**src/rtl/aq32_uart_pkg.sv**
```systemverilog
// Shared definitions for the aq32 UART port: register map, STATUS/IRQ_EN bit
// positions, responder FSM encoding and the STATUS word packer.
package aq32_uart_pkg;

  typedef enum logic [1:0] {
    REG_STATUS = 2'd0,
    REG_DATA   = 2'd1,
    REG_IRQ_EN = 2'd2,
    REG_RSVD   = 2'd3
  } reg_addr_e;

  localparam int ST_RX_AVAIL = 0;
  localparam int ST_TX_FULL  = 1;
  localparam int ST_RX_OVF   = 2;
  localparam int ST_RX_FERR  = 3;
  localparam int ST_TX_DROP  = 4;

  localparam int IE_RX_AVAIL = 0;
  localparam int IE_TX_READY = 1;
  localparam int IE_ERR      = 2;

  localparam logic [31:0] DATA_EMPTY_WORD = 32'h8000_0000;

  typedef enum logic {
    S_IDLE = 1'b0,
    S_RESP = 1'b1
  } state_e;

  function automatic logic [31:0] pack_status(input logic rx_avail, input logic tx_full,
                                              input logic ovf, input logic ferr,
                                              input logic drop);
    return {27'd0, drop, ferr, ovf, tx_full, rx_avail};
  endfunction

endpackage

```
**src/rtl/aq32_esp_uart_port.sv**
```systemverilog
// CPU-bus responder exposing the ESP UART TX/RX FIFOs as four word registers,
// with one-wait-state reads, TX back-pressure or drop, sticky errors and an IRQ.
module aq32_esp_uart_port
  import aq32_uart_pkg::*;
#(
  parameter bit TX_STALL = 1'b1
) (
  input  logic        clk,
  input  logic        reset,
  input  logic [1:0]  bus_addr,
  input  logic [31:0] bus_wrdata,
  input  logic [3:0]  bus_bytesel,
  input  logic        bus_wren,
  input  logic        bus_strobe,
  output logic        bus_wait,
  output logic [31:0] bus_rddata,
  output logic        irq,
  output logic [8:0]  txfifo_data,
  output logic        txfifo_wr,
  input  logic        txfifo_full,
  input  logic [8:0]  rxfifo_data,
  output logic        rxfifo_rd,
  input  logic        rxfifo_empty,
  input  logic        rxfifo_overflow,
  input  logic        rx_framing_error
);

  state_e      state_q, state_d;
  logic [31:0] rddata_q, rddata_d;
  logic        irq_q, irq_d;
  logic [2:0]  irq_en_q, irq_en_d;
  logic        ovf_q, ovf_d;
  logic        ferr_q, ferr_d;
  logic        drop_q, drop_d;
  logic        rd_s, wr_s;
  logic        err_any_s;
  logic        unused_bits;

  assign unused_bits = ^{bus_wrdata[31:9], bus_bytesel[3:1]};
  assign err_any_s   = ovf_q | ferr_q | drop_q;
  assign txfifo_data = bus_wrdata[8:0];
  assign bus_rddata  = rddata_q;
  assign irq         = irq_q;
  // FIFO strobes are suppressed while reset is held so an aborted access never pops/pushes.
  assign rxfifo_rd   = rd_s & ~reset;
  assign txfifo_wr   = wr_s & ~reset;

  always_comb begin
    state_d  = state_q;
    rddata_d = rddata_q;
    irq_en_d = irq_en_q;
    ovf_d    = ovf_q | rxfifo_overflow;
    ferr_d   = ferr_q | rx_framing_error;
    drop_d   = drop_q;
    bus_wait = 1'b0;
    rd_s     = 1'b0;
    wr_s     = 1'b0;
    irq_d    = |(irq_en_q & {err_any_s, ~txfifo_full, ~rxfifo_empty});

    case (state_q)
      S_IDLE: begin
        if (bus_strobe && !bus_wren) begin
          bus_wait = 1'b1;
          state_d  = S_RESP;
          case (bus_addr)
            REG_STATUS: rddata_d = pack_status(~rxfifo_empty, txfifo_full, ovf_q, ferr_q, drop_q);
            REG_DATA: begin
              if (!rxfifo_empty) begin
                rddata_d = {1'b1, 22'd0, rxfifo_data};
                rd_s     = 1'b1;
              end else begin
                rddata_d = DATA_EMPTY_WORD;
              end
            end
            REG_IRQ_EN: rddata_d = {29'd0, irq_en_q};
            default:    rddata_d = 32'd0;
          endcase
        end else if (bus_strobe && bus_wren && bus_bytesel[0]) begin
          case (bus_addr)
            // A new error in the same cycle as its clear must survive, hence the OR after the mask.
            REG_STATUS: begin
              ovf_d  = (ovf_q  & ~bus_wrdata[ST_RX_OVF])  | rxfifo_overflow;
              ferr_d = (ferr_q & ~bus_wrdata[ST_RX_FERR]) | rx_framing_error;
              drop_d = drop_q & ~bus_wrdata[ST_TX_DROP];
            end
            REG_DATA: begin
              if (!txfifo_full) begin
                wr_s = 1'b1;
              end else if (TX_STALL) begin
                bus_wait = 1'b1;
              end else begin
                drop_d = 1'b1;
              end
            end
            REG_IRQ_EN: irq_en_d = bus_wrdata[2:0];
            default: irq_en_d = irq_en_q;
          endcase
        end else begin
          state_d = S_IDLE;
        end
      end
      S_RESP:  state_d = S_IDLE;
      default: state_d = S_IDLE;
    endcase
  end

  always_ff @(posedge clk) begin
    if (reset) begin
      state_q  <= S_IDLE;
      rddata_q <= 32'd0;
      irq_q    <= 1'b0;
      irq_en_q <= 3'd0;
      ovf_q    <= 1'b0;
      ferr_q   <= 1'b0;
      drop_q   <= 1'b0;
    end else begin
      state_q  <= state_d;
      rddata_q <= rddata_d;
      irq_q    <= irq_d;
      irq_en_q <= irq_en_d;
      ovf_q    <= ovf_d;
      ferr_q   <= ferr_d;
      drop_q   <= drop_d;
    end
  end

endmodule

```
**config.mk**
```make
export PLATFORM = ihp-sg13g2
export DESIGN_NAME = aq32_esp_uart_port
export DESIGN_NICKNAME = d
export VERILOG_FILES = /design/src/rtl/aq32_uart_pkg.sv /design/src/rtl/aq32_esp_uart_port.sv
export SDC_FILE = /design/constraint.sdc
export NUM_CORES = 1
export LEC_CHECK = 0
export BUFFER_PORTS_ARGS = -buffer_cell sg13g2_buf_2
export CORE_MARGIN = 20
export CORE_UTILIZATION = 40
export DETAILED_ROUTE_END_ITERATION = 10
export GPL_ROUTABILITY_DRIVEN = 0
export PLACE_DENSITY_LB_ADDON = 0.2
export SETUP_SLACK_MARGIN = 0.3
export SYNTH_ARGS = -nofsm -noshare
export SYNTH_HDL_FRONTEND = slang
export SYNTH_SLANG_ARGS = --single-unit
```
**constraint.sdc**
```tcl
create_clock -name clk -period 0.85 [get_ports clk]
set_input_delay 0.1275 -clock clk [delete_from_list [all_inputs] [get_ports clk]]
set_output_delay 0.1275 -clock clk [all_outputs]
set_load 0.03 [all_outputs]
```
==> run_results.csv, run 1 <==
group,metric,value,unit
pwr,p_leak,106,nW
routing,firstDrtPassIters,4,
run_status,violations,"negative setup slack",
clock_network,clk_pin_slew,0.06,ns
floorplanning,start_util,42.4,%
synth,synth_mux_area_share,0.983,%
synth,synth_xor_area_share,0,%
timing,finalSetupTns,-2.26,ns
layout,postLayoutCoreUtil,66.2,%
synth,synth_warnings,1,
clock_network,clk_latency,0.19,ns
floorplanning,fp.dieW,108,um
min_path,holdCritPathClass,"input pin to flop",
timing,hold_slack,0.0769,ns
floorplanning,dieArea,11600,sq um
timing,rsz0062_at_grt,"yes",
routing,drc,0,
layout,num-fill-cells,260,
setup_path,worstPathBufferInverterCount,2,
setup_path,critPathCaptureType,"output pin",
run_status,outcome,"finished with violations",
layout,drive_above_1_share,39.3,%
synth,synth_comb_area_leader,"simple AND/OR/NAND/NOR gates",
synth,seq_area_frac_synth,47.8,%
pwr,irDropWorstVdd,0.00643,V
timing,finalMaxSlewViolations,0,
layout,nNetsFinal,274,
setup_path,cp_top_family,"simple AND/OR/NAND/NOR gates",
setup_path,cp.required,0.72,ns
placed_design,port_buffers,43,
placed_design,dp_hpwl,3.93,mm
routing,ant_nets,0,
timing,slew-limit-headroom,94.5,%
clock_network,cts_buffers,5,
clock_network,clkSinkCount,18,
setup_path,worst_path_max_delay_cell,"dfrbpq_1",
floorplanning,tap_cells,0,
global_routing,grtUsageTotal,5.90,%
clock_network,htreeDepth,2,
synth,synth-seq-cells,18,
routing,via_per_inst,4.43,
setup_path,path_cells,"nor2b_2 > nand3_1 > buf_1 > nor4_2 > buf_2",
synth,synth.cell_area,1850,sq um
floorplanning,rows,17,
synth,yosys.cell_types.count,26,
global_routing,antenna_found_initial,0,
global_routing,grt_overflow,0,
floorplanning,dieHeight,108,um
routing,drt-wirelength-per-cell,22.4,um
setup_path,path_class,"flop to output pin",
global_routing,grt_pass1_vias,1037,
timing,max_freq,0.947,GHz
setup_path,crit_arrival,0.93,ns
clock_network,cts_buffer_depth,2,
synth,syn_avg_cell_area,14.4,sq um
routing,vias,971,
layout,seq_area,904,sq um
layout,final_cell_mix,"buf_2, buf_1, tielo",
timing,fin_crit_sh,124,%
timing,fin_crit,1.06,ns
setup_path,start_kind,"flop",
routing,routed_wl,4.91,mm
timing,finalWorstSetupSlack,-0.206,ns
timing,hold_viol,0,
synth,yosys.area_share.simple,19.4,%
global_routing,grt_first_pass_wirelength,7.06,mm
clock_network,cts_tree,"built",
timing,drv_fanout,0,
layout,areaGrowthSynthToFinish,55.9,%
setup_path,slowest_delay,0.19,ns
layout,final_common_cell,"buf_2",
timing,setup_viol,18,
clock_network,root_buffer,"buf_2",
synth,synth_compound_gate_area_share,15.9,%
layout,antennaDiodeCount,0,
setup_path,cp_max_fo,3,
layout,multi_input_area,738,sq um
timing,worst_pin_slew,0.139,ns
floorplanning,pin_count,100,
floorplanning,core-area,4350,sq um
routing,drtIter0Drc,79,
synth,synth-main-ff-cell,"dfrbpq_1",
global_routing,grt_max_degree,9,
run,max_cap_violations,0,
pwr,p_per_area,636,nW/um^2
pwr,total_power,1.83,mW
timing,fin_worst_skew,0.00557,ns
synth,synthCells,128,
timing repair:
action	4_1_cts	5_1_grt
hold endpoints to repair	0	0
setup endpoints to repair	32	32
hold buffers	0	0
setup buffers	17	6
pin swaps	2	5
resized for setup	46	9
layer usage:
metal / vias up / track usage, % / share of wire [%] / routed length (um)
Metal5: - / 0 / 0 / 0
Metal4: 0 / 0.0429 / 1.2 / 58
Metal3: 11 / 8.97 / 41 / 2030
Metal2: 407 / 15.4 / 57 / 2820
Metal1: 553 / - / - / -
cells in the mapped netlist, types with 2 or more instances:
| library cell | instances | area [sq um] |
|---|---|---|
| dfrbpq_1 | 18 | 882 |
| a221oi_1 | 2 | 29.0 |
| nor3_1 | 2 | 18.1 |
| nor2_1 | 5 | 36.3 |
| nor2b_2 | 2 | 25.4 |
| buf_1 | 32 | 232 |
| nand3_1 | 5 | 45.4 |
| nor2b_1 | 4 | 36.3 |
| nand2_1 | 10 | 72.6 |
| a22oi_1 | 4 | 43.4 |
| a21oi_1 | 15 | 136 |
| nand2b_1 | 6 | 54.4 |
| o21ai_1 | 8 | 72.6 |
| inv_1 | 3 | 16.3 |
registers in the layout (all words and copies together) (netlist names):
register / flops
bus_rddata: 10
drop_q: 1
ferr_q: 1
irq: 1
irq_en_q: 3
ovf_q: 1
state_q: 1
power by group:
group | internal, mW | switching [mW] | total, mW
sequential | 1.18 | 0.0132 | 1.19
combinational | 0.135 | 0.192 | 0.327
clock | 0.124 | 0.187 | 0.311
kinds of logic (layout without fill, tap and decap cells):
kind of cell,Yosys count,count (layout)
AO/OA/AOI/OAI,30,30
buffers and inverters,37,90
flip-flops,18,18
multiplexers,1,1
other,2,40
AND/OR/NAND/NOR,40,40
final cells by class:
class	count	share of cell area, %
inverter	4	0.820
tie	40	10.1
multi-input combinational	71	25.7
timing repair buffer	79	30.1
sequential	18	31.4
clock buffer	5	1.58
clock inverter	2	0.378
worst reg2reg max path, stage by stage (launching register included):
cell and delay [ns]:
dfrbpq_1 0.19, nor2b_2 0.07, nand3_1 0.13, buf_1 0.10, buf_1 0.07, buf_1 0.06, buf_1 0.06, buf_2 0.07
nor2b_2 0.09, a21oi_1 0.08
final timing paths:
check	start	endpoint	cells after the start	slack, ns
hold / removal	bus_wrdata[4]	drop_q	2	0.08
hold reg to reg	irq_en_q[2]	irq_en_q[2]	2	0.34
setup / recovery	state_q	txfifo_wr	5	-0.21
setup reg to reg	state_q	ferr_q	9	-0.18
per-stage QoR:
stage / std cells / cell area, sq um / setup slack, ns
after CTS: 213 / 2800 / -0.222
final: 219 / 2880 / -0.206
after global placement: 189 / 2370 / -0.0882
after detailed placement: 189 / 2370 / -0.113
after global routing: 219 / 2880 / -0.306
after floorplan: 166 / 2140 / 0.0800
(Power assumes the default switching activity.)
==> run 2: changes to the inputs <==
Settings changed: PLACE_DENSITY_LB_ADDON 0.2 to 0.15.
==> run 2 against run 1 <==
Effect of this change: the flow still finishes with violations (negative setup slack); via count up 3.4%; combinational power up 6%; final cell count down 1.4%; sequential power about the same; global-route usage up 0.11 points; die area unchanged; register-to-register slack better by 0.12 ns; maximum frequency up 5.8%; total power up 1.2%; clock-buffer cell count unchanged; clock skew down 0.0021 ns; core utilization up 1.3 points; critical path type unchanged; critical endpoint unchanged.
==> run_results.csv, run 2 (synthesized netlist as in run 1, its figures left out) <==
group,metric,value,unit
routing,drc,0,
global_routing,grt_first_pass_wirelength,7.18,mm
global_routing,grtUsageTotal,6.01,%
routing,vias,1004,
floorplanning,dieArea,11600,sq um
run_status,outcome,"finished with violations",
floorplanning,rows,17,
floorplanning,core-area,4350,sq um
setup_path,rr_startpoint,"state_q",
layout,drive_above_1_share,43.5,%
min_path,hold_start,"bus_wrdata[4]",
timing,hold_viol,0,
timing,rsz0062_at_grt,"yes",
setup_path,path_class,"flop to output pin",
clock_network,htreeDepth,2,
timing,finalSetupTns,-0.883,ns
routing,via_per_inst,4.65,
setup_path,crit_arrival,0.87,ns
floorplanning,dieHeight,108,um
pwr,irDropWorstVdd,0.00700,V
layout,nNetsFinal,271,
layout,areaGrowthSynthToFinish,59.0,%
layout,largest_reg_flops,10,
setup_path,cp.required,0.72,ns
min_path,hold_end,"drop_q",
clock_network,cts_buffer_depth,2,
min_path,holdCritPathClass,"input pin to flop",
floorplanning,fp.dieW,108,um
setup_path,r2r_setup_slack,-0.06,ns
timing,finalWorstSetupSlack,-0.149,ns
placed_design,postPlaceCellArea,2390,sq um
timing,drv_fanout,0,
pwr,p_per_area,631,nW/um^2
setup_path,r2r-end,"bus_rddata[6]",
floorplanning,pin_count,100,
global_routing,grt_overflow,0,
layout,fin_cells,216,
placed_design,dp.cells,190,
layout,finalInstanceArea,2930,sq um
routing,firstDrtPassIters,4,
pwr,total_power,1.85,mW
timing,slew-limit-headroom,94.9,%
timing,finalMaxSlewViolations,0,
placed_design,pre_cts_slack,-0.0746,ns
timing,setup_viol,17,
global_routing,antenna_found_initial,0,
clock_network,cts_tree,"built",
placed_design,port_buffers,43,
routing,ant_nets,0,
placed_design,dp_hpwl,3.84,mm
global_routing,grt_max_degree,9,
timing,fin_crit,0.999,ns
global_routing,grt_pass1_vias,1029,
run,max_cap_violations,0,
clock_network,clkSinkCount,18,
setup_path,r2r_cells,7,
clock_network,cts_buffers,5,
layout,final_cell_mix,"buf_2, tielo, buf_1",
timing,worst_pin_slew,0.129,ns
run_status,violations,"negative setup slack",
clock_network,clk_latency,0.18,ns
setup_path,critPathCaptureType,"output pin",
routing,drtIter0Drc,77,
timing,fin_crit_sh,117,%
floorplanning,tap_cells,0,
clock_network,root_buffer,"buf_2",
layout,final_common_cell,"buf_2",
min_path,worstHoldPathCells,2,
setup_path,cp_max_fo,2,
routing,drt-wirelength-per-cell,22.3,um
layout,antennaDiodeCount,0,
timing,fin_worst_skew,0.00344,ns
clock_network,clk_pin_slew,0.06,ns
routing,routed_wl,4.82,mm
timing,max_freq,1.00,GHz
floorplanning,start_util,42.4,%
setup_path,start_kind,"flop",
pwr,p_leak,111,nW
run 2: power breakdown:
group          internal, mW  switching (mW)  total, mW
combinational         0.150           0.195      0.345
clock                 0.124           0.190      0.315
sequential             1.18          0.0127       1.19
total                  1.45           0.399       1.85
run 2: layout make-up:
| cell class | count | area, sq um |
|---|---|---|
| timing repair buffer | 76 | 913 |
| multi-input combinational | 71 | 746 |
| inverter | 4 | 23.6 |
| tie | 40 | 290 |
| fill | 225 | 1420 |
| clock inverter | 2 | 10.9 |
| sequential | 18 | 905 |
| clock buffer | 5 | 45.4 |
run 2: how the worst max path moves through the flow:
| stage | start | to | slack, ns | cells past startpoint |
|---|---|---|---|---|
| 6_report | state_q | txfifo_wr | -0.15 | 5 |
| 5_1_grt | state_q | txfifo_wr | -0.23 | 5 |
| 4_1_cts | state_q | bus_wait | -0.16 | 6 |
| 3_5_place_dp | bus_strobe | txfifo_wr | -0.07 | 6 |
| 3_3_place_gp | bus_strobe | txfifo_wr | -0.05 | 6 |
| 2_1_floorplan | bus_strobe | txfifo_wr | 0.08 | 3 |
run 2: layer usage:
metal / wire (um) / global-route usage [%]
Metal2: 2720 / 16.4
Metal3: 1990 / 8.65
Metal4: 106 / 0
Metal5: 0 / 0
run 2: what timing repair did:
action,4_1_cts,5_1_grt
hold buffers,0,0
pin swaps,9,7
resized for setup,53,11
setup endpoints to repair,32,32
setup buffers,17,2
run 2: through the flow:
| stage | util, % | hold WS [ns] |
|---|---|---|
| floorplan | - | 0.191 |
| detailed placement | 55.0 | 0.255 |
| global placement | 55.0 | 0.255 |
| global route | 67.5 | 0.0586 |
| CTS | 65.5 | 0.0708 |
| finish | 67.5 | 0.0803 |
run 2: critical path, stage by stage (launching register included):
cell and delay [ns]:
dfrbpq_1 0.19, nor2b_2 0.06, nand3_1 0.09, buf_2 0.10, nor4_2 0.10, buf_2 0.15
==> run 3: changes to the inputs <==
Settings changed: ABC_AREA set to 1, CORE_UTILIZATION 40 to 41, CTS_BUF_LIST set to sg13g2_buf_16.
==> run 3 against run 2 <==
Effect of this change: the run still ends with negative setup slack unresolved; final area increased by 6.9%; first-iteration DRC count increased by 55%; via count increased by 8.7%; combinational power about the same; global-route usage decreased by 0.13 points; final cell count increased by 7.4%; critical path type is now flop to flop; critical endpoint is now bus_rddata[6]; largest cell class is now flip-flops and latches; highest routed layer unchanged.
==> run_results.csv, run 3 <==
group,metric,value,unit
run_status,outcome,"finished with violations",
run_status,violations,"negative setup slack",
pwr,clock_power_share,42.7,%
timing,finalMaxSlewViolations,0,
layout,antennaDiodeCount,0,
synth,synth_warnings,1,
floorplanning,tap_cells,0,
clock_network,root_buffer,"buf_16",
setup_path,setup.worst_path.start,"state_q",
floorplanning,dieArea,12000,sq um
floorplanning,core-area,4440,sq um
timing,fin_crit_sh,109,%
pwr,p_leak,110,nW
routing,ant_nets,0,
setup_path,worst_path_max_delay_cell,"dfrbpq_2",
layout,num-fill-cells,213,
pwr,intPower,2.20,mW
synth,seq_area_frac_synth,44.6,%
layout,final_common_cell,"buf_2",
routing,firstDrtPassIters,4,
synth,yosys-top-cells-area,"dfrbpq_1, buf_1, nand2_1",
routing,drtIter0Drc,119,
routing,drc,0,
floorplanning,rows,17,
routing,routed_wl,5.25,mm
placed_design,postPlaceCellArea,2500,sq um
layout,largest_reg_flops,10,
timing,slew-limit-headroom,92.7,%
timing,worst_pin_slew,0.183,ns
layout,final_cell_mix,"buf_2, tielo, inv_1",
global_routing,grtUsageTotal,5.87,%
setup_path,crit_arrival,0.94,ns
setup_path,rr_startpoint,"state_q",
synth,synth_top_area_share,44.6,%
setup_path,r2r-end,"bus_rddata[6]",
clock_network,cts_buffers,5,
timing,drv_fanout,0,
routing,vias,1091,
synth,yosysTopAreaCell,"dfrbpq_1",
layout,areaGrowthSynthToFinish,58.7,%
routing,via_per_inst,4.70,
setup_path,slowest_delay,0.19,ns
clock_network,clk_latency,0.13,ns
clock_network,cts_tree,"built",
placed_design,dp_hpwl,4.09,mm
pwr,total_power,2.72,mW
pwr,swShare,19.2,%
layout,fin_cells,232,
pwr,p_switching,0.522,mW
synth,synth-main-ff-cell,"dfrbpq_1",
synth,yosys.cell_types.count,21,
floorplanning,start_util,44.5,%
setup_path,r2r_setup_slack,-0.08,ns
synth,synth_common_cells,"buf_1, dfrbpq_1, inv_1, nand2_1, nor2_1",
setup_path,path_cells,"buf_4 > buf_8 > nor3_2 > buf_1 > nand3b_1 > a21oi_1",
placed_design,dp.cells,214,
clock_network,clkSinkCount,18,
pwr,irDropWorstVdd,0.0109,V
synth,synth-seq-cells,18,
timing,setup_viol,17,
placed_design,port_buffers,43,
layout,finalInstanceArea,3140,sq um
global_routing,grt_max_degree,9,
clock_network,htreeDepth,2,
setup_path,r2r_cells,6,
synth,syn_avg_cell_area,12.7,sq um
timing,max_freq,1.08,GHz
routing,drt-wirelength-per-cell,22.6,um
pwr,p_comb_share,12.8,%
timing,hold_viol,0,
global_routing,grt_first_pass_wirelength,7.56,mm
run,max_cap_violations,0,
floorplanning,dieHeight,109,um
setup_path,cp_max_fo,5,
global_routing,grt_overflow,0,
setup_path,critPathCaptureType,"flop",
synth,synth.cell_area,1980,sq um
floorplanning,pin_count,100,
min_path,holdCritPathClass,"input pin to flop",
pwr,power_frac_seq,44.5,%
clock_network,cts_buffer_depth,2,
timing,fin_crit,0.929,ns
global_routing,antenna_found_initial,0,
timing,finalWorstSetupSlack,-0.0789,ns
timing,fin_worst_skew,0.000877,ns
setup_path,path_class,"flop to flop",
layout,nNetsFinal,286,
setup_path,start_kind,"flop",
clock_network,ctsHoldBuffers,0,
timing,rsz0062_at_grt,"yes",
synth,yosysMostFrequentCell,"buf_1",
floorplanning,fp.dieW,109,um
setup_path,cp.required,0.86,ns
placed_design,pre_cts_slack,-0.0220,ns
clock_network,clk_pin_slew,0.02,ns
pwr,p_per_area,868,nW/um^2
setup_path,endpoint,"bus_rddata[6]",
global_routing,grt_pass1_vias,1129,
layout,drive_above_1_share,38.4,%
synth,synthCells,155,
[run 3: worst min path at each step]
stage	slack [ns]	to	cells after the start	start
6_report	0.17	ferr_q	3	rx_framing_error
5_1_grt	0.17	bus_rddata[5]	3	rxfifo_data[5]
4_1_cts	0.16	bus_rddata[4]	3	rxfifo_data[4]
3_5_place_dp	0.26	txfifo_data[6]	0	bus_wrdata[6]
3_3_place_gp	0.26	txfifo_data[6]	0	bus_wrdata[6]
2_1_floorplan	0.18	bus_rddata[6]	1	reset
[run 3: timing repair]
action,CTS,global route
setup endpoints to repair,31,27
resized for setup,41,15
pin swaps,7,4
setup buffers,5,5
[run 3: cell families after synthesis]
family,count (synthesis),share of synthesized area [%]
simple gates,62,26.8
buf+inv,52,18.0
flops,18,44.6
compound gates,21,9.82
other cells,2,0.735
[run 3: critical path: cells and delay by family, from the launching register on]
family | cells | cell delay, ns
compound gates | 1 | 0.07
buf+inv | 3 | 0.28
flops | 1 | 0.19
simple gates | 2 | 0.26
[run 3: area by class of cell]
cell class	count	area (sq um)	share of cell area, %
clock buffers	5	227	7.23
clock inverters	3	16.3	0.521
inverters	19	111	3.53
multi-input cells	83	782	24.9
flip-flops and latches	18	904	28.8
tie cells	40	290	9.26
repair buffers	64	806	25.7
[run 3: power groups by stage]
stage                     registers (mW)  logic [mW]  clock network, mW
after floorplan                     1.22       0.193                  0
after global placement              1.21       0.271                  0
after detailed placement            1.21       0.274                  0
after CTS                           1.21       0.313               1.18
after global routing                1.21       0.374               1.21
final                               1.21       0.347               1.16
[run 3: stage by stage]
| stage | TNS, ns | utilization [%] | hold slack, ns |
|---|---|---|---|
| finish | -0.848 | 70.6 | 0.171 |
| floorplan | 0 | - | 0.180 |
| global route | -1.63 | 70.6 | 0.171 |
| global placement | 0 | 56.4 | 0.255 |
| CTS | -0.236 | 67.7 | 0.162 |
| detailed placement | -0.0333 | 56.4 | 0.255 |
[run 3: layer usage]
metal	share of wire, %	global-route usage [%]	wire, um	up-vias
Metal1	-	-	-	590
Metal2	55	14.6	2860	485
Metal3	44	9.52	2330	16
Metal4	1.1	0.0397	58	0
Metal5	0	0	0	-
